<file path="src/rtl/alarm_ring_ctrl.sv">
// alarm_ring_ctrl: decides when the clock sounds (alarm, snooze re-ring, hourly
// chime) and drives the song player's play-enable and song-select.
//
// state  | meaning
// -------+----------------------------------------------------------
// IDLE   | silent, watching for alarm / chime hits on each tick
// RING   | alarm sounding, auto-stops after RING_SECONDS ticks
// SNOOZE | silent, re-rings after SNOOZE_MINUTES*60 ticks
// CHIME  | hourly chime sounding for CHIME_SECONDS ticks

// Button conditioner: two-flop synchronizer, stable-time debounce, rising-edge pulse.
module alarm_btn_debounce #(
  parameter int DB_CYC = 4
) (
  input  logic sys_CLK,
  input  logic rst_n,
  input  logic btn_raw,
  output logic press
);

  localparam int DB_W = $clog2(DB_CYC) + 1;

  logic            sync_a;
  logic            sync_b;
  logic            level;
  logic [DB_W-1:0] cnt;

  // Bring the raw button into the sys_CLK domain.
  always_ff @(posedge sys_CLK or negedge rst_n) begin
    if (!rst_n) begin
      sync_a <= 1'b0;
      sync_b <= 1'b0;
    end else begin
      sync_a <= btn_raw;
      sync_b <= sync_a;
    end
  end

  // Accept a new level only after DB_CYC consecutive cycles; pulse on the 0->1 change.
  always_ff @(posedge sys_CLK or negedge rst_n) begin
    if (!rst_n) begin
      level <= 1'b0;
      cnt   <= '0;
      press <= 1'b0;
    end else begin
      press <= 1'b0;
      if (sync_b == level) begin
        cnt <= '0;
      end else if (cnt == DB_W'(DB_CYC - 1)) begin
        level <= sync_b;
        cnt   <= '0;
        press <= sync_b;
      end else begin
        cnt <= cnt + 1'b1;
      end
    end
  end

endmodule

module alarm_ring_ctrl #(
  parameter int         CLK_HZ         = 100_000_000,
  parameter int         DEBOUNCE_MS    = 20,
  parameter int         RING_SECONDS   = 60,
  parameter int         SNOOZE_MINUTES = 5,
  parameter int         CHIME_SECONDS  = 4,
  parameter logic [1:0] CHIME_SONG     = 2'd1
) (
  input  logic       sys_CLK,
  input  logic       rst_n,
  input  logic       tick_1hz,
  input  logic [4:0] cur_hour,
  input  logic [5:0] cur_min,
  input  logic [5:0] cur_sec,
  input  logic [4:0] alarm_hour,
  input  logic [5:0] alarm_min,
  input  logic       alarm_en,
  input  logic       chime_en,
  input  logic [1:0] alarm_song,
  input  logic       btn_stop,
  input  logic       btn_snooze,
  output logic       play,
  output logic [1:0] song_id,
  output logic       ringing,
  output logic       snoozing
);

  localparam int DB_CYC    = CLK_HZ / 1000 * DEBOUNCE_MS;
  localparam int SNZ_TICKS = SNOOZE_MINUTES * 60;
  localparam int RING_W    = $clog2(RING_SECONDS) + 1;
  localparam int SNZ_W     = $clog2(SNZ_TICKS) + 1;
  localparam int CHM_W     = $clog2(CHIME_SECONDS) + 1;

  typedef enum logic [1:0] {
    S_IDLE   = 2'd0,
    S_RING   = 2'd1,
    S_SNOOZE = 2'd2,
    S_CHIME  = 2'd3
  } state_t;

  state_t            state;
  logic [RING_W-1:0] ring_cnt;
  logic [SNZ_W-1:0]  snz_cnt;
  logic [CHM_W-1:0]  chm_cnt;
  logic              press_stop;
  logic              press_snooze;
  logic              alarm_hit;
  logic              chime_hit;

  alarm_btn_debounce #(.DB_CYC(DB_CYC)) u_db_stop (
    .sys_CLK (sys_CLK),
    .rst_n   (rst_n),
    .btn_raw (btn_stop),
    .press   (press_stop)
  );

  alarm_btn_debounce #(.DB_CYC(DB_CYC)) u_db_snooze (
    .sys_CLK (sys_CLK),
    .rst_n   (rst_n),
    .btn_raw (btn_snooze),
    .press   (press_snooze)
  );

  // Time-of-day events, only meaningful in the tick cycle.
  always_comb begin
    alarm_hit = tick_1hz & alarm_en & (cur_sec == 6'd0) &
                (cur_hour == alarm_hour) & (cur_min == alarm_min);
    chime_hit = tick_1hz & chime_en & (cur_sec == 6'd0) & (cur_min == 6'd0);
  end

  // Sequencer; outputs are registered alongside the state they decode.
  // Timers are down-counters loaded on entry and ending at a count of one,
  // so the terminal tick is the RING_SECONDS-th / SNZ_TICKS-th / CHIME_SECONDS-th.
  // A press outranks a tick arriving in the same cycle.
  always_ff @(posedge sys_CLK or negedge rst_n) begin
    if (!rst_n) begin
      state    <= S_IDLE;
      ring_cnt <= '0;
      snz_cnt  <= '0;
      chm_cnt  <= '0;
      play     <= 1'b0;
      song_id  <= 2'd0;
      ringing  <= 1'b0;
      snoozing <= 1'b0;
    end else begin
      case (state)
        S_IDLE: begin
          if (alarm_hit) begin
            state    <= S_RING;
            ring_cnt <= RING_W'(RING_SECONDS);
            song_id  <= alarm_song;
            play     <= 1'b1;
            ringing  <= 1'b1;
            snoozing <= 1'b0;
          end else if (chime_hit) begin
            state    <= S_CHIME;
            chm_cnt  <= CHM_W'(CHIME_SECONDS);
            song_id  <= CHIME_SONG;
            play     <= 1'b1;
            ringing  <= 1'b0;
            snoozing <= 1'b0;
          end
        end

        S_RING: begin
          if (press_stop) begin
            state    <= S_IDLE;
            play     <= 1'b0;
            ringing  <= 1'b0;
            snoozing <= 1'b0;
          end else if (press_snooze) begin
            state    <= S_SNOOZE;
            snz_cnt  <= SNZ_W'(SNZ_TICKS);
            play     <= 1'b0;
            ringing  <= 1'b0;
            snoozing <= 1'b1;
          end else if (tick_1hz) begin
            if (ring_cnt == RING_W'(1)) begin
              state    <= S_IDLE;
              play     <= 1'b0;
              ringing  <= 1'b0;
              snoozing <= 1'b0;
            end else begin
              ring_cnt <= ring_cnt - 1'b1;
            end
          end
        end

        S_SNOOZE: begin
          if (press_stop || !alarm_en) begin
            state    <= S_IDLE;
            play     <= 1'b0;
            ringing  <= 1'b0;
            snoozing <= 1'b0;
          end else if (tick_1hz) begin
            if (snz_cnt == SNZ_W'(1)) begin
              state    <= S_RING;
              ring_cnt <= RING_W'(RING_SECONDS);
              song_id  <= alarm_song;
              play     <= 1'b1;
              ringing  <= 1'b1;
              snoozing <= 1'b0;
            end else begin
              snz_cnt <= snz_cnt - 1'b1;
            end
          end
        end

        S_CHIME: begin
          if (press_stop || press_snooze) begin
            state    <= S_IDLE;
            play     <= 1'b0;
            ringing  <= 1'b0;
            snoozing <= 1'b0;
          end else if (alarm_hit) begin
            state    <= S_RING;
            ring_cnt <= RING_W'(RING_SECONDS);
            song_id  <= alarm_song;
            play     <= 1'b1;
            ringing  <= 1'b1;
            snoozing <= 1'b0;
          end else if (tick_1hz) begin
            if (chm_cnt == CHM_W'(1)) begin
              state    <= S_IDLE;
              play     <= 1'b0;
              ringing  <= 1'b0;
              snoozing <= 1'b0;
            end else begin
              chm_cnt <= chm_cnt - 1'b1;
            end
          end
        end

        default: begin
          state    <= S_IDLE;
          play     <= 1'b0;
          ringing  <= 1'b0;
          snoozing <= 1'b0;
        end
      endcase
    end
  end

endmodule

</file>
<file path="config.mk">
export PLATFORM = asap7
export DESIGN_NAME = alarm_ring_ctrl
export DESIGN_NICKNAME = d
export VERILOG_FILES = /design/src/rtl/alarm_ring_ctrl.sv
export SDC_FILE = /design/constraint.sdc
export NUM_CORES = 1
export LEC_CHECK = 0
export ABC_AREA = 1
export BUFFER_PORTS_ARGS = -buffer_cell BUFx4_ASAP7_75t_R
export CAP_MARGIN = 0
export CORE_ASPECT_RATIO = 2
export CORE_MARGIN = 1
export CORE_UTILIZATION = 60
export CORNER = WC
export DETAILED_ROUTE_END_ITERATION = 8
export PLACE_DENSITY = 0.83
export SYNTH_ARGS = -nofsm -noshare
export SYNTH_HDL_FRONTEND = slang
export SYNTH_SLANG_ARGS = --single-unit
</file>
<file path="constraint.sdc">
# times in ps, capacitances in fF
create_clock -name sys_CLK -period 500 [get_ports sys_CLK]
set_input_delay 50 -clock sys_CLK [delete_from_list [all_inputs] [get_ports sys_CLK]]
set_output_delay 50 -clock sys_CLK [all_outputs]
set_load 1 [all_outputs]
</file>
=== Word level (Yosys, flattened, before mapping) ===
Cells that the tools add are included.

* Register bits: 79
* Bits of input ports: 37

* $add $sub $neg: 5
* Eq/ne operators: 35
* Muxes and demuxes: 79
* Bitwise operators: 9
* Reductions and logical operators: 16

{| class="wikitable"
|+ Operators with widths
! operator !! count
|-
| $mux 22 || 4
|-
| $mux 7 || 9
|-
| $mux 10 || 5
|-
| $add 22x1->22 const B || 2
|-
| $eq 22x21->1 const B || 2
|-
| $mux 2 || 20
|-
| $ne 2x2->1 const B || 15
|-
| $pmux 7 s4 || 1
|-
| $mux 1 || 27
|-
| $reduce_and 7->1 || 3
|-
| $pmux 10 s2 || 1
|-
| $mux 3 || 6
|-
| $logic_not 6->1 || 2
|-
| $pmux 1 s4 || 3
|-
| $eq 10x1->1 const B || 1
|-
| $sub 10x1->10 const B || 1
|-
| $ne 3x3->1 const B || 3
|-
| $ne 4x2->1 const B || 2
|-
| $ne 4x4->1 const B || 2
|-
| $pmux 2 s4 || 1
|-
| $reduce_and 8->1 || 1
|-
| $and 1x1->1 || 7
|-
| $eq 7x1->1 const B || 1
|-
| $sub 7x1->7 const B || 1
|-
| other kinds (18) || 24
|}

=== Logic depth before layout (Yosys ltp) ===
Gate-level depths: netlist of the first run.

* Depth after elaboration: 7
* Depth in mapped cells: 11
* Gate-level depth less buffers: 10

=== By module ===
From an unflattened synthesis of the first run, not the netlist that was laid out.

* Cells, all modules: 666
* Area total of the unflattened synthesis: 85.585 sq um

{| class="wikitable"
|+ Modules (own cells, without submodules)
! module !! times used !! cells an instance !! area an instance (sq um) !! seq. area each (sq um)
|-
| alarm_btn_debounce || 2 || 160 || 22.643 || 9.856
|-
| alarm_ring_ctrl || 1 || 346 || 40.299 || 9.856
|}

=== Worst setup path after synthesis of the first run ===
No wires, ideal clock.

* Kind: register to register
* Start: register state[1]
* End: register snz_cnt[5]
* Data arrival time: 389.2 ps
* Path slack: 71.4 ps
* Cell stages (with the launch flop): 10
* Path buffers: 2
* Clock period less this slack: 428.6 ps
* Path through: DFFASRHQNx1 BUFx3 INVx3 NAND2x2 INVx3 AOI21x1 OAI21x1 BUFx2 AO21x1 OAI21x1

* Cells in the longest elaborated chain, start to end: 3
* Elaborated cells on any way between the ends: 10
* Classes of those cells: eq/ne: 7; mux: 1; reduce/logical: 2

{| class="wikitable"
|+ RTL lines
! item !! line !! RTL
|-
| from (decl) || 101 || <nowiki>state_t state;</nowiki>
|-
| from (signal assigned) || 137 || <nowiki>state <= S_IDLE;</nowiki>
|-
| from (signal assigned) || 149 || <nowiki>state <= S_RING;</nowiki>
|-
| from (signal assigned) || 156 || <nowiki>state <= S_CHIME;</nowiki>
|-
| $eq 2x1->1 / $eq 2x2->1 (equally long branches) || 146 || <nowiki>case (state)</nowiki>
|-
| $ne 2x1->1 (no line) (tied with other cells) || -- ||
|-
| $reduce_and 6->1 (no line) || -- ||
|-
| to (signal assigned) || 173 || <nowiki>snz_cnt <= SNZ_W'(SNZ_TICKS);</nowiki>
|-
| to (signal assigned) || 204 || <nowiki>snz_cnt <= snz_cnt - 1'b1;</nowiki>
|-
| to (decl) || 103 || <nowiki>logic [SNZ_W-1:0] snz_cnt;</nowiki>
|}

Several ways; a longest one is shown, not always the timed one.
A chain may end at the register's enable or synchronous reset.

=== Worst setup path in the final report of the first run ===
* Start: register state[0]
* End: register snz_cnt[1]

Same word-level chain as after synthesis.

==> flow_results.org, run 1 <==
** Timing
- At the pin with the least slew margin, the transition time is 265 ps.
- Max Clock Freq :: 2080 MHz
- For the final database, setup skew stands at 7.09 ps.
- The worst path uses 96.0% of the clock period.
- For the finished layout, the period the worst path requires is 480 ps.
- Setup_tns :: 0 ps
- Final Setup Violations :: 0
- The number of hold violations in the final report was 0.
- After layout, the worst setup slack is 19.9 ps.
- In this run the tightest slew margin relative to its limit is 17.1%.
- Final Max Slew Viols :: 0
- Unrepaired setup endpoints after global routing :: no

** Pwr
- Leak :: 0.887 uW
- In this run, the combinational gates consume 50.8% of the power.
- Net switching fraction of the power :: 45.2%
- Maximum resistive drop on vdd :: 0.00207 V
- Switching power total :: 230 uW
- Power Dens Cells :: 5290 mW/mm2
- Sequential power share :: 30.0%
- The internal power of the cells totals 278 uW.
- Clock share of power :: 19.1%

** Floorplan
- Die width :: 10.3 um
- Core Region :: 136 um2
- Effective utilization at floorplan :: 61.1%
- Number of placed I/O pins :: 42
- In this run the vertical extent of the chip is 18.7 um.
- # rows :: 61
- Floorplan die area :: 193 um2

** Placement
- Placement-stage worst setup slack :: 28.0 ps
- # port buffers :: 41
- DPL Wire Length :: 1240 um
- Routability congestion estimate :: 0.586

** Synthesis
- In the synthesized netlist, the cells that appear most often are 106 x NAND2x1_ASAP7_75t_R, 95 x INVx1_ASAP7_75t_R, 79 x NOR2x1_ASAP7_75t_R.
- Most used standard cell by instance count after synthesis :: NAND2x1_ASAP7_75t_R
- Unique masters post-synth :: 32
- Mean instance size in the synthesized netlist :: 0.126 um2
- For this run, the number of Yosys warnings is 1.
- Largest area contributor in the synthesized netlist :: DFFASRHQNx1_ASAP7_75t_R
- For this run, the leading register cell type out of synthesis is DFFASRHQNx1_ASAP7_75t_R.
- Proportion of register bits with asynchronous set or reset after synthesis :: 100%
- The cell count after synthesis came out at 660.
- Sorting the synthesized cells by area gives the leading types as DFFASRHQNx1_ASAP7_75t_R 36%, NAND2x1_ASAP7_75t_R 11%, OAI21x1_ASAP7_75t_R 8.6%.
- After synthesis the netlist holds a flip-flop and latch count of 78.
- After synthesis, the largest area contributor takes up 35.5% of total cell area.
- Cell area after technology mapping :: 83.2 um2
- Sequential-to-total area share from yosys stat :: 35.5%

** Worst setup path
- On the worst path, the slowest cell contributes a delay of 141 ps.
- Cell depth of the worst setup path :: 7
- Critical path fanouts, max :: 9
- The largest individual stage delay along the critical path comes from the cell DFFASRHQNx1_ASAP7_75t_R.
- Arr. time, crit path :: 544 ps
- Worst reg2reg path depth :: 7
- The number of buffers and inverters on the critical path is 2.
- Broken down by cell family, the worst path's largest delay share belongs to flip-flops.
- Setup slack of the worst register-to-register path :: 20 ps
- By startpoint and endpoint, the worst setup path is classified as reg -> reg.
- CP cell instances :: NAND2x2 > INVx3 > AOI21x1 > OAI21x1 > BUFx2 > NOR2x1 > AO21x1
- STA classifies the critical path endpoint as a flop.
- Required time reported for the critical path endpoint :: 564 ps
- Startpoint types :: flop

** Route
- After detailed routing, the wire length on M2 is 479 um.
- After detailed routing, the average wire length per cell comes to 1.66 um.
- Routed length on M4 :: 77 um
- Using the TritonRoute via totals, the vias-per-cell ratio works out to 6.32.
- After the first detailed-routing iteration, the DRC count stood at 77.
- After detailed routing, the number of remaining DRC violations is 0.
- Number of vias after detailed routing :: 5809
- The detail route stage leaves a number of antenna-violating nets equal to 0.
- For this run, the detailed router's first-pass iteration total came to 4.
- The routed design uses 939 um of M3 wire.
- Detailed-route wire length :: 1530 um

** CTS
- No sink is reached through more buffers than the 2 on the longest clock path.
- The clock reaches the later pin of the worst-skew pair after 94 ps.
- The H-tree was split into 3 levels.
- TritonCTS buffer count :: 9
- Number of setup buffers added after CTS :: 0
- The clock net in this run drives a total of 78 sinks.
- The tree is rooted in a BUFx4_ASAP7_75t_R.
- After clock tree synthesis, the clock-pin slew on the worst setup and hold paths is 36 ps.
- Clock tree from TritonCTS :: built

** Global routing
- Entering global routing, the biggest net connects 71 pins.
- GRT Resource Usage Total :: 10.0%
- The first global-routing pass estimated 2530 um of wire.
- The number of global-route vias before repair came to 5664.
- For this run the aggregate overflow at the end of global routing stands at 0.

** Final layout
- Count of nets after finishing :: 830
- Share of cells above drive strength 1 :: 19.8%
- 0 antenna diodes ended up in the layout.
- The area growth from synthesis to layout is 15.6%.
- FILL cells :: 731

** Run status
- Run status :: completed

** Hold path
- The worst hold path belongs to the class in -> async.

** Run
- The tool flagged a number of max-cap violations equal to 0.
## what timing repair did
action | CTS | global route
gates resized for setup | 0 | 0
endpoints found under the hold margin | 2 | 0
setup endpoints to repair | 0 | 0
hold buffers | 4 | 0
## power groups by stage
stage / Combinational [uW] / Sequential, uW / Clock (uW)
CTS: 258 / 153 / 98.5
finish: 258 / 153 / 97.3
floorplan: 220 / 149 / 0
global placement: 251 / 155 / 0
detailed placement: 257 / 156 / 0
global route: 271 / 155 / 103
## registers in the layout, summed over array words and instances (netlist names)
register / flops
u_db_stop.cnt: 22
u_db_snooze.press: 1
ringing: 1
u_db_stop.level: 1
u_db_snooze.sync_b: 1
u_db_snooze.level: 1
snoozing: 1
u_db_stop.sync_b: 1
song_id: 2
snz_cnt: 10
u_db_snooze.sync_a: 1
ring_cnt: 7
u_db_stop.press: 1
chm_cnt: 3
u_db_snooze.cnt: 22
u_db_stop.sync_a: 1
state: 2
## routing by layer
metal  GRT usage (%)  up-vias  part of all wire (%)
M6                 0        0                     0
M5              2.62        0                   2.0
M2              17.7     3240                    31
M4              1.80       26                   5.0
M1                 -     2294                     -
M3              25.7      249                    61
M7                 0        -                     0
## path summary, 6_finish.rpt
check	start	end
max	state[0]$_DFFE_PN0P_	snz_cnt[1]$_DFFE_PN0P_
min	rst_n	u_db_stop.cnt[10]$_DFF_PN0_
max reg2reg	state[0]$_DFFE_PN0P_	snz_cnt[1]$_DFFE_PN0P_
min reg2reg	u_db_stop.sync_a$_DFF_PN0_	u_db_stop.sync_b$_DFF_PN0_
max in group asynchronous	rst_n	u_db_snooze.level$_DFFE_PN0P_
min in group sys_CLK	alarm_song[1]	song_id[1]$_DFFE_PN0P_
## cell type report
| type | count | area (um2) | area share, % |
|---|---|---|---|
| tap | 122 | 3.56 | 3.70 |
| multi-input combinational | 461 | 47.4 | 49.3 |
| clock buffer | 13 | 1.68 | 1.74 |
| inverter | 111 | 5.22 | 5.43 |
| sequential | 78 | 29.6 | 30.7 |
| clock inverter | 2 | 0.146 | 0.152 |
| timing repair buffer | 54 | 5.15 | 5.35 |
| tie | 78 | 3.41 | 3.55 |
## placed cells by master, fill, tap and decap left out, types with 2 or more instances in the layout
cell	n
AND3x1_ASAP7_75t_R	43
BUFx4_ASAP7_75t_R	50
BUFx8_ASAP7_75t_R	2
INVx2_ASAP7_75t_R	10
INVx3_ASAP7_75t_R	6
NAND2x1_ASAP7_75t_R	106
NOR2x1_ASAP7_75t_R	79
BUFx10_ASAP7_75t_R	2
OR2x2_ASAP7_75t_R	4
NOR3x1_ASAP7_75t_R	6
NAND2x2_ASAP7_75t_R	10
AOI22x1_ASAP7_75t_R	10
OAI21x1_ASAP7_75t_R	61
NOR2x2_ASAP7_75t_R	5
AO21x1_ASAP7_75t_R	25
AND4x1_ASAP7_75t_R	14
OA21x2_ASAP7_75t_R	14
TIEHIx1_ASAP7_75t_R	78
AOI21x1_ASAP7_75t_R	28
XNOR2x2_ASAP7_75t_R	5
AND2x2_ASAP7_75t_R	23
NAND3x1_ASAP7_75t_R	11
OR3x1_ASAP7_75t_R	2
XOR2x2_ASAP7_75t_R	10
OR4x1_ASAP7_75t_R	2
DFFASRHQNx1_ASAP7_75t_R	78
BUFx2_ASAP7_75t_R	12
INVx1_ASAP7_75t_R	95
## metrics by stage
stage	hold slack (ps)	utilization (%)	area, um2	power (uW)	instances
final	3.41	70.7	96.2	508	919
after detailed placement	68.6	69.1	94.1	413	900
after global placement	67.9	69.1	94.1	406	900
after global routing	1.94	70.7	96.2	529	919
after floorplan	21.8	-	86.6	369	737
after CTS	6.98	70.7	96.2	509	919
## cell families (layout without fill, tap and decap cells)
kind of cell              Yosys count  after routing  synth area share [%]
other                               1             78                0.0526
AOI/OAI and AO/OA                 138            138                  18.6
buffers and inverters             120            180                  7.38
DFF                                78             78                  35.5
xor gates and xnor gates           15             15                  2.89
and+or+nand+nor                   308            308                  35.6
Power figures use the tool's default switching activity.
==> run 2: changes to the inputs <==
--- a/config.mk
+++ b/config.mk
@@ -10,10 +10,10 @@
 export CAP_MARGIN = 0
 export CORE_ASPECT_RATIO = 2
 export CORE_MARGIN = 1
-export CORE_UTILIZATION = 60
+export CORE_UTILIZATION = 56
 export CORNER = WC
 export DETAILED_ROUTE_END_ITERATION = 8
-export PLACE_DENSITY = 0.83
+export PLACE_DENSITY = 0.81
 export SYNTH_ARGS = -nofsm -noshare
 export SYNTH_HDL_FRONTEND = slang
 export SYNTH_SLANG_ARGS = --single-unit
==> constraint.sdc (replaced) <==
# times in ps, capacitances in fF
create_clock -name sys_CLK -period 440 [get_ports sys_CLK]
set_input_delay 44 -clock sys_CLK [delete_from_list [all_inputs] [get_ports sys_CLK]]
set_output_delay 44 -clock sys_CLK [all_outputs]
set_load 1 [all_outputs]
==> flow_results.org, run 2 (synthesis results as in run 1) <==
** Pwr
- The switching power is 271 uW (+18%).
- The proportion of total power due to net switching is 45.5% (+0.29 points).
- The sequential cell fraction of total power was 28.2% (-1.8 points).
- The peak supply drop came to 0.00305 V (+47%).
- The combinational fraction of design power came to 54.2% (+3.4 points).
- The power consumption is 596 uW (+17%).
- Clock share of power :: 17.6% (-1.5 points)
- Leak :: 0.938 uW (+5.7%)
- The internal portion of total power came to 324 uW (+17%).
- Power Dens Cells :: 6030 mW/mm2 (+14%)

** Final layout
- Commonest cells after routing, fill and taps aside :: 105 x NAND2x1_ASAP7_75t_R, 95 x INVx1_ASAP7_75t_R, 79 x NOR2x1_ASAP7_75t_R
- The fraction of layout instances using a drive strength above 1 is 23.2% (+3.3 points).
- The final cell utilization of the core is 67.7% (-3.0 points).
- In the final layout, the registers with the most flip-flops are u_db_snooze.cnt (22), u_db_stop.cnt (22), snz_cnt (10).
- Relative to the synthesized area, the layout overhead comes to 18.8%.
- Count of nets after finishing :: 861 (+3.7%)
- Number of antenna cells inserted :: 0 (unchanged)
- Final instance area :: 98.8 um2 (+2.7%)
- Most frequent standard cell in the layout excluding fill and tap cells :: NAND2x1_ASAP7_75t_R

** Global routing
- First-pass GRT wire length :: 2580 um (+1.8%)
- The number of global-route vias before repair came to 5911 (+4.4%).
- Maximum number of pins on one net before global-route repair :: 49 (-31%)
- GRT Resource Usage Total :: 9.73% (-0.31 points)
- GRT Residual Overflow :: 0 (unchanged)

** Route
- The length of routed M4 wiring came to 72 um (-6.5%).
- The number of antenna-violating nets in the routed design is 0 (unchanged).
- The via count normalized by instance count came to 6.04 (-4.4%).
- Wire length on M2 :: 460 um (-4.0%)
- Post-DR wirelength/cell :: 1.61 um (-3.2%)
- M3 layer wire length in the routed design :: 973 um (+3.6%)
- Post-detailed-route DRC marker count :: 0 (unchanged)
- The total detailed-routing wirelength is 1540 um (+0.59%).
- The vias after detailed routing is 5771 (-0.65%).
- The number of detailed-routing iterations run before antenna repair was 5 (+1).
- The highest metal layer carrying signal wires in the routed design is M5.
- The initial detailed-routing violation count came to 83 (+7.8%).

** Timing
- The max-slew violation count is 0 (unchanged).
- Transition at the pin with the smallest max-transition slack :: 189 ps (-76.7 ps)
- Final clock period utilization by the worst path :: 96.8% (+0.78 points)
- The worst hold-check slack was 10.8 ps (+7.37 ps).
- Setup repair after global routing left no endpoint under its margin.
- Max Clock Freq :: 2350 MHz (+13%)
- Headroom to the max-slew limit :: 41.1% (+24 points)
- Final critical path time including I/O delays and setup :: 426 ps (-54.2 ps)
- Final Setup Violations :: 0 (unchanged)
- The sum of negative setup slack came to 0 ps (unchanged).
- Clk_skew :: 7.20 ps (+0.110 ps)
- The number of hold violations in the final report was 0 (unchanged).

** Floorplan
- The effective utilization at floorplan is 57.0% (-4.2 points).
- The chip height was 19.2 um (+3.1%).
- Floorplan die area :: 204 um2 (+6.0%)
- # rows :: 63 (+3.3%)
- The core area is 146 um2 (+7.3%).
- Die width :: 10.6 um (+2.8%)
- Number of placed I/O pins :: 42 (unchanged)

** Worst setup path
- Launch point of the worst reg-to-reg path :: state[0]$_DFFE_PN0P_
- Worst reg2reg path depth :: 9 (+2)
- For this design, the slowest cell found on the critical path is DFFASRHQNx1_ASAP7_75t_R.
- Cell mode on critical path :: NAND2x2_ASAP7_75t_R
- The signal arrival time at the worst endpoint was 489 ps (-55 ps).
- The kind of cell with the highest combined delay along the critical path is simple AND/OR/NAND/NOR gates.
- The reg2reg setup slack came to 14 ps (-6 ps).
- The critical path goes through BUFx3 > NAND2x2 > INVx4 > AOI21x1 > NAND2x1 > NOR2x1 > AND2x2 > NAND2x2 > OAI21x1.
- Required time reported for the critical path endpoint :: 503 ps (-61 ps)
- Critical path class :: reg -> reg
- The worst setup path is launched from a flop.
- Delay of the slowest critical-path stage :: 121 ps (-20 ps)
- In this run the critical register-to-register path is captured at ring_cnt[5]$_DFFE_PN0P_.
- Nature of the critical path endpoint :: flop
- Critical path fanouts, max :: 7 (-2)
- Crit path buf inv count :: 2 (unchanged)

** Placement
- The HPWL reported at the end of detailed placement is 1280 um (+2.9%).
- The number of port buffers was 41 (unchanged).
- Routability congestion estimate :: 0.575 (-1.8%)
- The post-detailed-placement cell area came to 95.9 um2 (+2.0%).

** Hold path
- Worst-case hold path end point :: song_id[0]$_DFFE_PN0P_
- Path class of the lowest-slack min-delay path :: in -> reg
- Origin of the worst min-delay path :: alarm_song[0]
- Depth of the worst hold-timing path :: 5

** CTS
- The number of levels in the clock H-tree is 3 (unchanged).
- Buffer cell driving the clock tree root :: BUFx4_ASAP7_75t_R
- The total CTS buffers was 9 (unchanged).
- The maximum buffer depth of the clock tree is 2 (unchanged).
- Clock slew seen by the registers of the worst setup and hold paths :: 37 ps (about the same)
- The sink count of the clock tree is 78 (unchanged).
- The insertion delay of the later-clocked pin in the worst-skew pair came to 94 ps (about the same).
- TritonCTS built the clock tree.

** Run
- The count of maximum capacitance violations was 0 (unchanged).

** Run status
- Run status :: completed
-- run 2: cell types whose count changed in the layout (fill, tap and decap cells not counted) --
| cell | change |
|---|---|
| NAND2x2_ASAP7_75t_R | +1 |
| NAND2x1_ASAP7_75t_R | -1 |
| BUFx10_ASAP7_75t_R | -1 |
| INVx4_ASAP7_75t_R | +5 |
| BUFx8_ASAP7_75t_R | -1 |
| AND3x1_ASAP7_75t_R | -1 |
| INVx3_ASAP7_75t_R | -3 |
| AND3x2_ASAP7_75t_R | +1 |
| BUFx3_ASAP7_75t_R | +4 |
| BUFx6f_ASAP7_75t_R | +3 |
| BUFx2_ASAP7_75t_R | +25 |
-- run 2: worst max path at each step --
stage | from | endpoint | slack, ps | cells after the start
finish | state[0]$_DFFE_PN0P_ | ring_cnt[5]$_DFFE_PN0P_ | 14 | 9
floorplan | state[1]$_DFFE_PN0P_ | snz_cnt[5]$_DFFE_PN0P_ | 11 | 9
global route | u_db_stop.cnt[0]$_DFF_PN0_ | u_db_stop.cnt[20]$_DFF_PN0_ | 0.5 | 8
detailed placement | state[1]$_DFFE_PN0P_ | ring_cnt[4]$_DFFE_PN0P_ | 0.9 | 9
global placement | state[1]$_DFFE_PN0P_ | ring_cnt[6]$_DFFE_PN0P_ | 10 | 9
CTS | state[0]$_DFFE_PN0P_ | ring_cnt[5]$_DFFE_PN0P_ | 1 | 9
-- run 2: final cells by class --
cell class,count,area (um2)
multi-input combinational,461,47.5
fill,776,47.2
sequential,78,29.6
timing repair buffer,85,7.68
inverter,111,5.23
tap,126,3.67
tie,78,3.41
clock buffer,12,1.37
clock inverter,4,0.350
-- run 2: worst min-delay path, stage by stage --
cell and delay, ps:
BUFx4_ASAP7_75t_R 34, INVx1_ASAP7_75t_R 14, NAND2x1_ASAP7_75t_R 13, NAND2x1_ASAP7_75t_R 14, NAND2x1_ASAP7_75t_R 12
-- run 2: layer usage --
metal | track usage [%] | vias up
M1 | - | 2357
M2 | 16.9 | 3191
M3 | 25.2 | 192
M4 | 1.50 | 31
M5 | 2.51 | 0
M6 | 0 | 0
M7 | 0 | -
-- run 2: metrics by stage --
step	std cells	setup WS [ps]
floorplan	737	11.4
global placement	926	10.4
detailed placement	926	0.926
CTS	950	1.22
global route	955	0.530
finish	955	14.0
-- run 2: what timing repair did --
action,CTS,global route
hold buffers,7,0
gates resized for setup,0,5
pin swaps,0,3
setup buffers,1,5
endpoints found under the hold margin,49,0
setup endpoints to repair,4,16
-- run 2: power by group through the flow --
| stage | registers, uW | clock network, uW | logic [uW] |
|---|---|---|---|
| detailed placement | 172 | 0 | 313 |
| finish | 168 | 105 | 323 |
| floorplan | 169 | 0 | 250 |
| global placement | 171 | 0 | 308 |
| CTS | 168 | 106 | 316 |
| global route | 170 | 112 | 339 |
==> run 3: changes to the inputs <==
--- a/config.mk
+++ b/config.mk
@@ -10,10 +10,12 @@
 export CAP_MARGIN = 0
 export CORE_ASPECT_RATIO = 2
 export CORE_MARGIN = 1
-export CORE_UTILIZATION = 56
+export CORE_UTILIZATION = 60
 export CORNER = WC
 export DETAILED_ROUTE_END_ITERATION = 8
-export PLACE_DENSITY = 0.81
+export PLACE_DENSITY = 0.83
 export SYNTH_ARGS = -nofsm -noshare
 export SYNTH_HDL_FRONTEND = slang
+export SYNTH_HIERARCHICAL = 1
+export SYNTH_MINIMUM_KEEP_SIZE = 0
 export SYNTH_SLANG_ARGS = --single-unit
==> constraint.sdc (replaced) <==
# times in ps, capacitances in fF
create_clock -name sys_CLK -period 493 [get_ports sys_CLK]
set_input_delay 49.3 -clock sys_CLK [delete_from_list [all_inputs] [get_ports sys_CLK]]
set_output_delay 49.3 -clock sys_CLK [all_outputs]
set_load 1 [all_outputs]
==> flow_results.org, run 3 <==
** Floorplan
- The floorplan row count is 62 (-1.6%).
- Number of placed I/O pins :: 42 (unchanged)
- The total die area was 197 um2 (-3.4%).
- The effective utilization at floorplan came to 61.1% (+4.1 points).
- Height of the die :: 18.9 um (-1.8%)
- Die width :: 10.4 um (-1.6%)
- Core Region :: 140 um2 (-4.1%)

** Synthesis
- Sequential-to-total area share from yosys stat :: 34.5% (-0.99 points)
- The number of cells produced by synthesis is 666 (+0.91%).
- Unique masters post-synth :: 31 (-3.1%)
- Yosys instantiated no cell more often than NAND2x1_ASAP7_75t_R.
- Cell area after technology mapping :: 85.6 um2 (+2.9%)
- Proportion of register bits with asynchronous set or reset after synthesis :: 100% (unchanged)
- By area the synthesized netlist is led by DFFASRHQNx1_ASAP7_75t_R 35%, NAND2x1_ASAP7_75t_R 12%, NOR2x1_ASAP7_75t_R 11%.
- Mean instance size in the synthesized netlist :: 0.129 um2 (+1.9%)
- Register bit total from synthesis :: 78 (unchanged)
- Most instantiated flip-flop cell in the synthesis netlist :: DFFASRHQNx1_ASAP7_75t_R
- Portion of synthesized cell area occupied by the leading cell type :: 34.5% (-0.99 points)
- Commonest cells post-synth :: 118 x NAND2x1_ASAP7_75t_R, 112 x NOR2x1_ASAP7_75t_R, 78 x DFFASRHQNx1_ASAP7_75t_R, 78 x INVx1_ASAP7_75t_R, 51 x OAI21x1_ASAP7_75t_R
- Largest area contributor in the synthesized netlist :: DFFASRHQNx1_ASAP7_75t_R
- The yosys synthesis warning count is 34 (+33).

** Timing
- Final Setup Violations :: 0 (unchanged)
- Clk_skew :: 7.03 ps (-0.166 ps)
- Worst setup slack after layout :: 26.8 ps (+12.8 ps)
- Final clock period utilization by the worst path :: 94.6% (-2.2 points)
- Smallest hold slack :: 13.5 ps (+2.67 ps)
- The top achievable clock speed is 2150 MHz (-8.6%).
- The sum of negative setup slack was 0 ps (unchanged).
- The max-slew headroom at the worst pin is 41.4% (+0.30 points).
- Final critical path time including I/O delays and setup :: 466 ps (+40.2 ps)
- The slew of the pin with the lowest slew margin came to 188 ps (-0.961 ps).
- Setup repair after global routing left no endpoint under its margin.
- Final Max Slew Viols :: 0 (unchanged)
- The number of hold violations in the final report is 0 (unchanged).

** Route
- The length of routed M4 wiring was 99 um (+38%).
- The number of antenna-violating nets in the routed design is 0 (unchanged).
- Post-detailed-route DRC marker count :: 0 (unchanged)
- The total detailed-routing wirelength came to 1410 um (-8.3%).
- The total length of routed M3 wires is 718 um (-26%).
- Wire length on M2 :: 555 um (+21%)
- The vias after detailed routing is 5695 (-1.3%).
- Average vias per placed instance :: 6.10 (+1.0%)
- The average wire per standard cell came to 1.51 um (-6.2%).
- First-pass detailed-route iteration total :: 3 (-2)
- Initial DRC Count :: 85 (+2.4%)

** Worst setup path
- The signal arrival time at the worst endpoint came to 533 ps (+44 ps).
- STA classifies the critical path endpoint as a flop.
- Critical path fanouts, max :: 9 (+2)
- The worst setup path is launched from a flop.
- The setup path with the least slack is of type reg -> reg.
- The largest incremental delay on the critical path is 87 ps (-34 ps).
- Walking the worst path, the cells encountered are BUFx3 > INVx8 > NOR2x2 > NOR2x1 > AND3x1 > NAND2x1 > OAI21x1 > BUFx3 > INVx4 > OAI21x1 > NAND2x1.
- On the critical path, the stage with the largest delay is an instance of DFFASRHQNx1_ASAP7_75t_R.
- The endpoint required time on the critical path came to 560 ps (+57 ps).
- Crit path buf inv count :: 4 (+2)
- The cell family contributing the most delay on the critical path is simple AND/OR/NAND/NOR gates.

** CTS
- Number of sinks handled by clock tree synthesis :: 78 (unchanged)
- Clock tree from TritonCTS :: built
- TritonCTS buffer count :: 9 (unchanged)
- Buffer cell driving the clock tree root :: BUFx4_ASAP7_75t_R
- The number of levels in the clock H-tree is 3 (unchanged).
- Clk Latency, worst-skew pair :: 95 ps (about the same)
- Maximum buffer depth of the clock tree :: 2 (unchanged)
- Clock slew seen by the registers of the worst setup and hold paths :: 39 ps (+2 ps)

** Global routing
- The total global routing overflow is 0 (unchanged).
- The wire length of the first global-routing pass is 2390 um (-7.3%).
- The overall routing resource usage came to 9.06% (-0.66 points).
- Via count of the first global-routing pass :: 5364 (-9.3%)
- Maximum number of pins on one net before global-route repair :: 47 (-4.1%)

** Final layout
- Post-synthesis to final-layout area growth :: 15.5%
- Count of nets after finishing :: 841 (-2.3%)
- The largest registers in the layout are u_db_snooze/cnt (22), u_db_stop/cnt (22), snz_cnt (10).
- The number of fillers in the final layout is 749 (-3.5%).
- Post-route core utilization :: 70.6% (+2.9 points)
- The number of diodes added for antenna fixing was 0 (unchanged).
- The fraction of layout instances using a drive strength above 1 came to 19.7% (-3.5 points).
- Most frequent standard cell in the layout excluding fill and tap cells :: NAND2x1_ASAP7_75t_R
- In the layout the commonest cells are 118 x NAND2x1_ASAP7_75t_R, 112 x NOR2x1_ASAP7_75t_R, 78 x INVx1_ASAP7_75t_R, 78 x DFFASRHQNx1_ASAP7_75t_R, 78 x TIEHIx1_ASAP7_75t_R.
- Final instance area :: 98.9 um2 (about the same)

** Pwr
- The share of power burned in the clock network was 18.6% (+1.0 points).
- Net switching fraction of the power :: 45.2% (-0.34 points)
- Switching power total :: 227 uW (-16%)
- Maximum resistive drop on vdd :: 0.00240 V (-21%)
- The combinational fraction of design power was 51.4% (-2.8 points).
- Internal power :: 274 uW (-15%)
- Leak :: 0.889 uW (-5.3%)
- Sequential power share :: 30.1% (+1.9 points)
- Power Dens Cells :: 5070 mW/mm2 (-16%)

** Placement
- Post-detailed-placement cell area :: 96.2 um2 (+0.32%)
- # port buffers :: 41 (unchanged)
- The HPWL reported at the end of detailed placement is 1150 um (-10%).
- Placement-stage worst setup slack :: 15.7 ps (+14.7 ps)
- Routability congestion estimate :: 0.562 (-2.2%)

** Hold path
- In this run the worst hold path is classified as in -> reg.

** Run status
- The flow ran to the end, and the final reports show no timing, DRC or antenna violations.

** Run
- Max-Cap Viols :: 0 (unchanged)
## run 3: path summary, 6_finish.rpt
path	from	to	slack [ps]	cells past startpoint
worst min register to register	u_db_stop/sync_a$_DFF_PN0_	u_db_stop/sync_b$_DFF_PN0_	67	1
worst min-delay path	alarm_song[1]	song_id[1]$_DFFE_PN0P_	13	4
worst max register to register	state[1]$_DFFE_PN0P_	ring_cnt[4]$_DFFE_PN0P_	27	11
max in group asynchronous	rst_n	u_db_snooze/cnt[9]$_DFF_PN0_	343	4
min in group asynchronous	rst_n	u_db_snooze/cnt[2]$_DFF_PN0_	23	3
worst max-delay path	state[1]$_DFFE_PN0P_	ring_cnt[4]$_DFFE_PN0P_	27	11
## run 3: metal layers
metal	vias up	part of all wire (%)	track usage (%)
M2	3126	39	21.7
M3	234	51	18.3
M6	0	0	0
M4	22	7.0	1.51
M5	0	2.4	2.89
M7	-	0	0
M1	2313	-	-
## run 3: layout make-up
class                           count  area [um2]  area share, %
Multi-Input combinational cell    494        50.8           51.3
Timing Repair Buffer               60        5.69           5.75
Tie cell                           78        3.41           3.45
Clock buffer                       11        1.20           1.21
Inverter                           83        3.94           3.98
Sequential cell                    78        29.6           29.9
Tap cell                          124        3.62           3.66
Clock inverter                      5       0.700          0.708
## run 3: repair_timing
item	4_1_cts	5_1_grt
resized for setup	0	0
hold endpoints to repair	49	8
endpoints found under the setup margin	0	7
hold buffers	8	1
setup buffers	0	1
## run 3: stage by stage
stage                     power, uW  instances
after floorplan                 376        741
after global placement          406        907
after detailed placement        409        907
after CTS                       502        931
after global routing            524        933
final                           502        933
## run 3: power groups by stage
stage               registers, uW  logic (uW)  clock network [uW]
global placement              154         252                   0
CTS                           152         256                94.4
finish                        151         258                93.2
floorplan                     154         222                   0
global route                  153         272                98.8
detailed placement            155         254                   0
## run 3: worst min-delay path: stages
cell and delay, ps:
BUFx2_ASAP7_75t_R 24, BUFx4_ASAP7_75t_R 38, OAI21x1_ASAP7_75t_R 12, OAI21x1_ASAP7_75t_R 12
## run 3: logic make-up after synthesis
logic type	Yosys count	share of synthesized area, %
buffers and inverters	91	5.98
other	3	0.153
AND/OR/NAND/NOR	364	41.4
XOR/XNOR	17	3.19
AO/OA/AOI/OAI	113	14.8
flip-flops	78	34.5
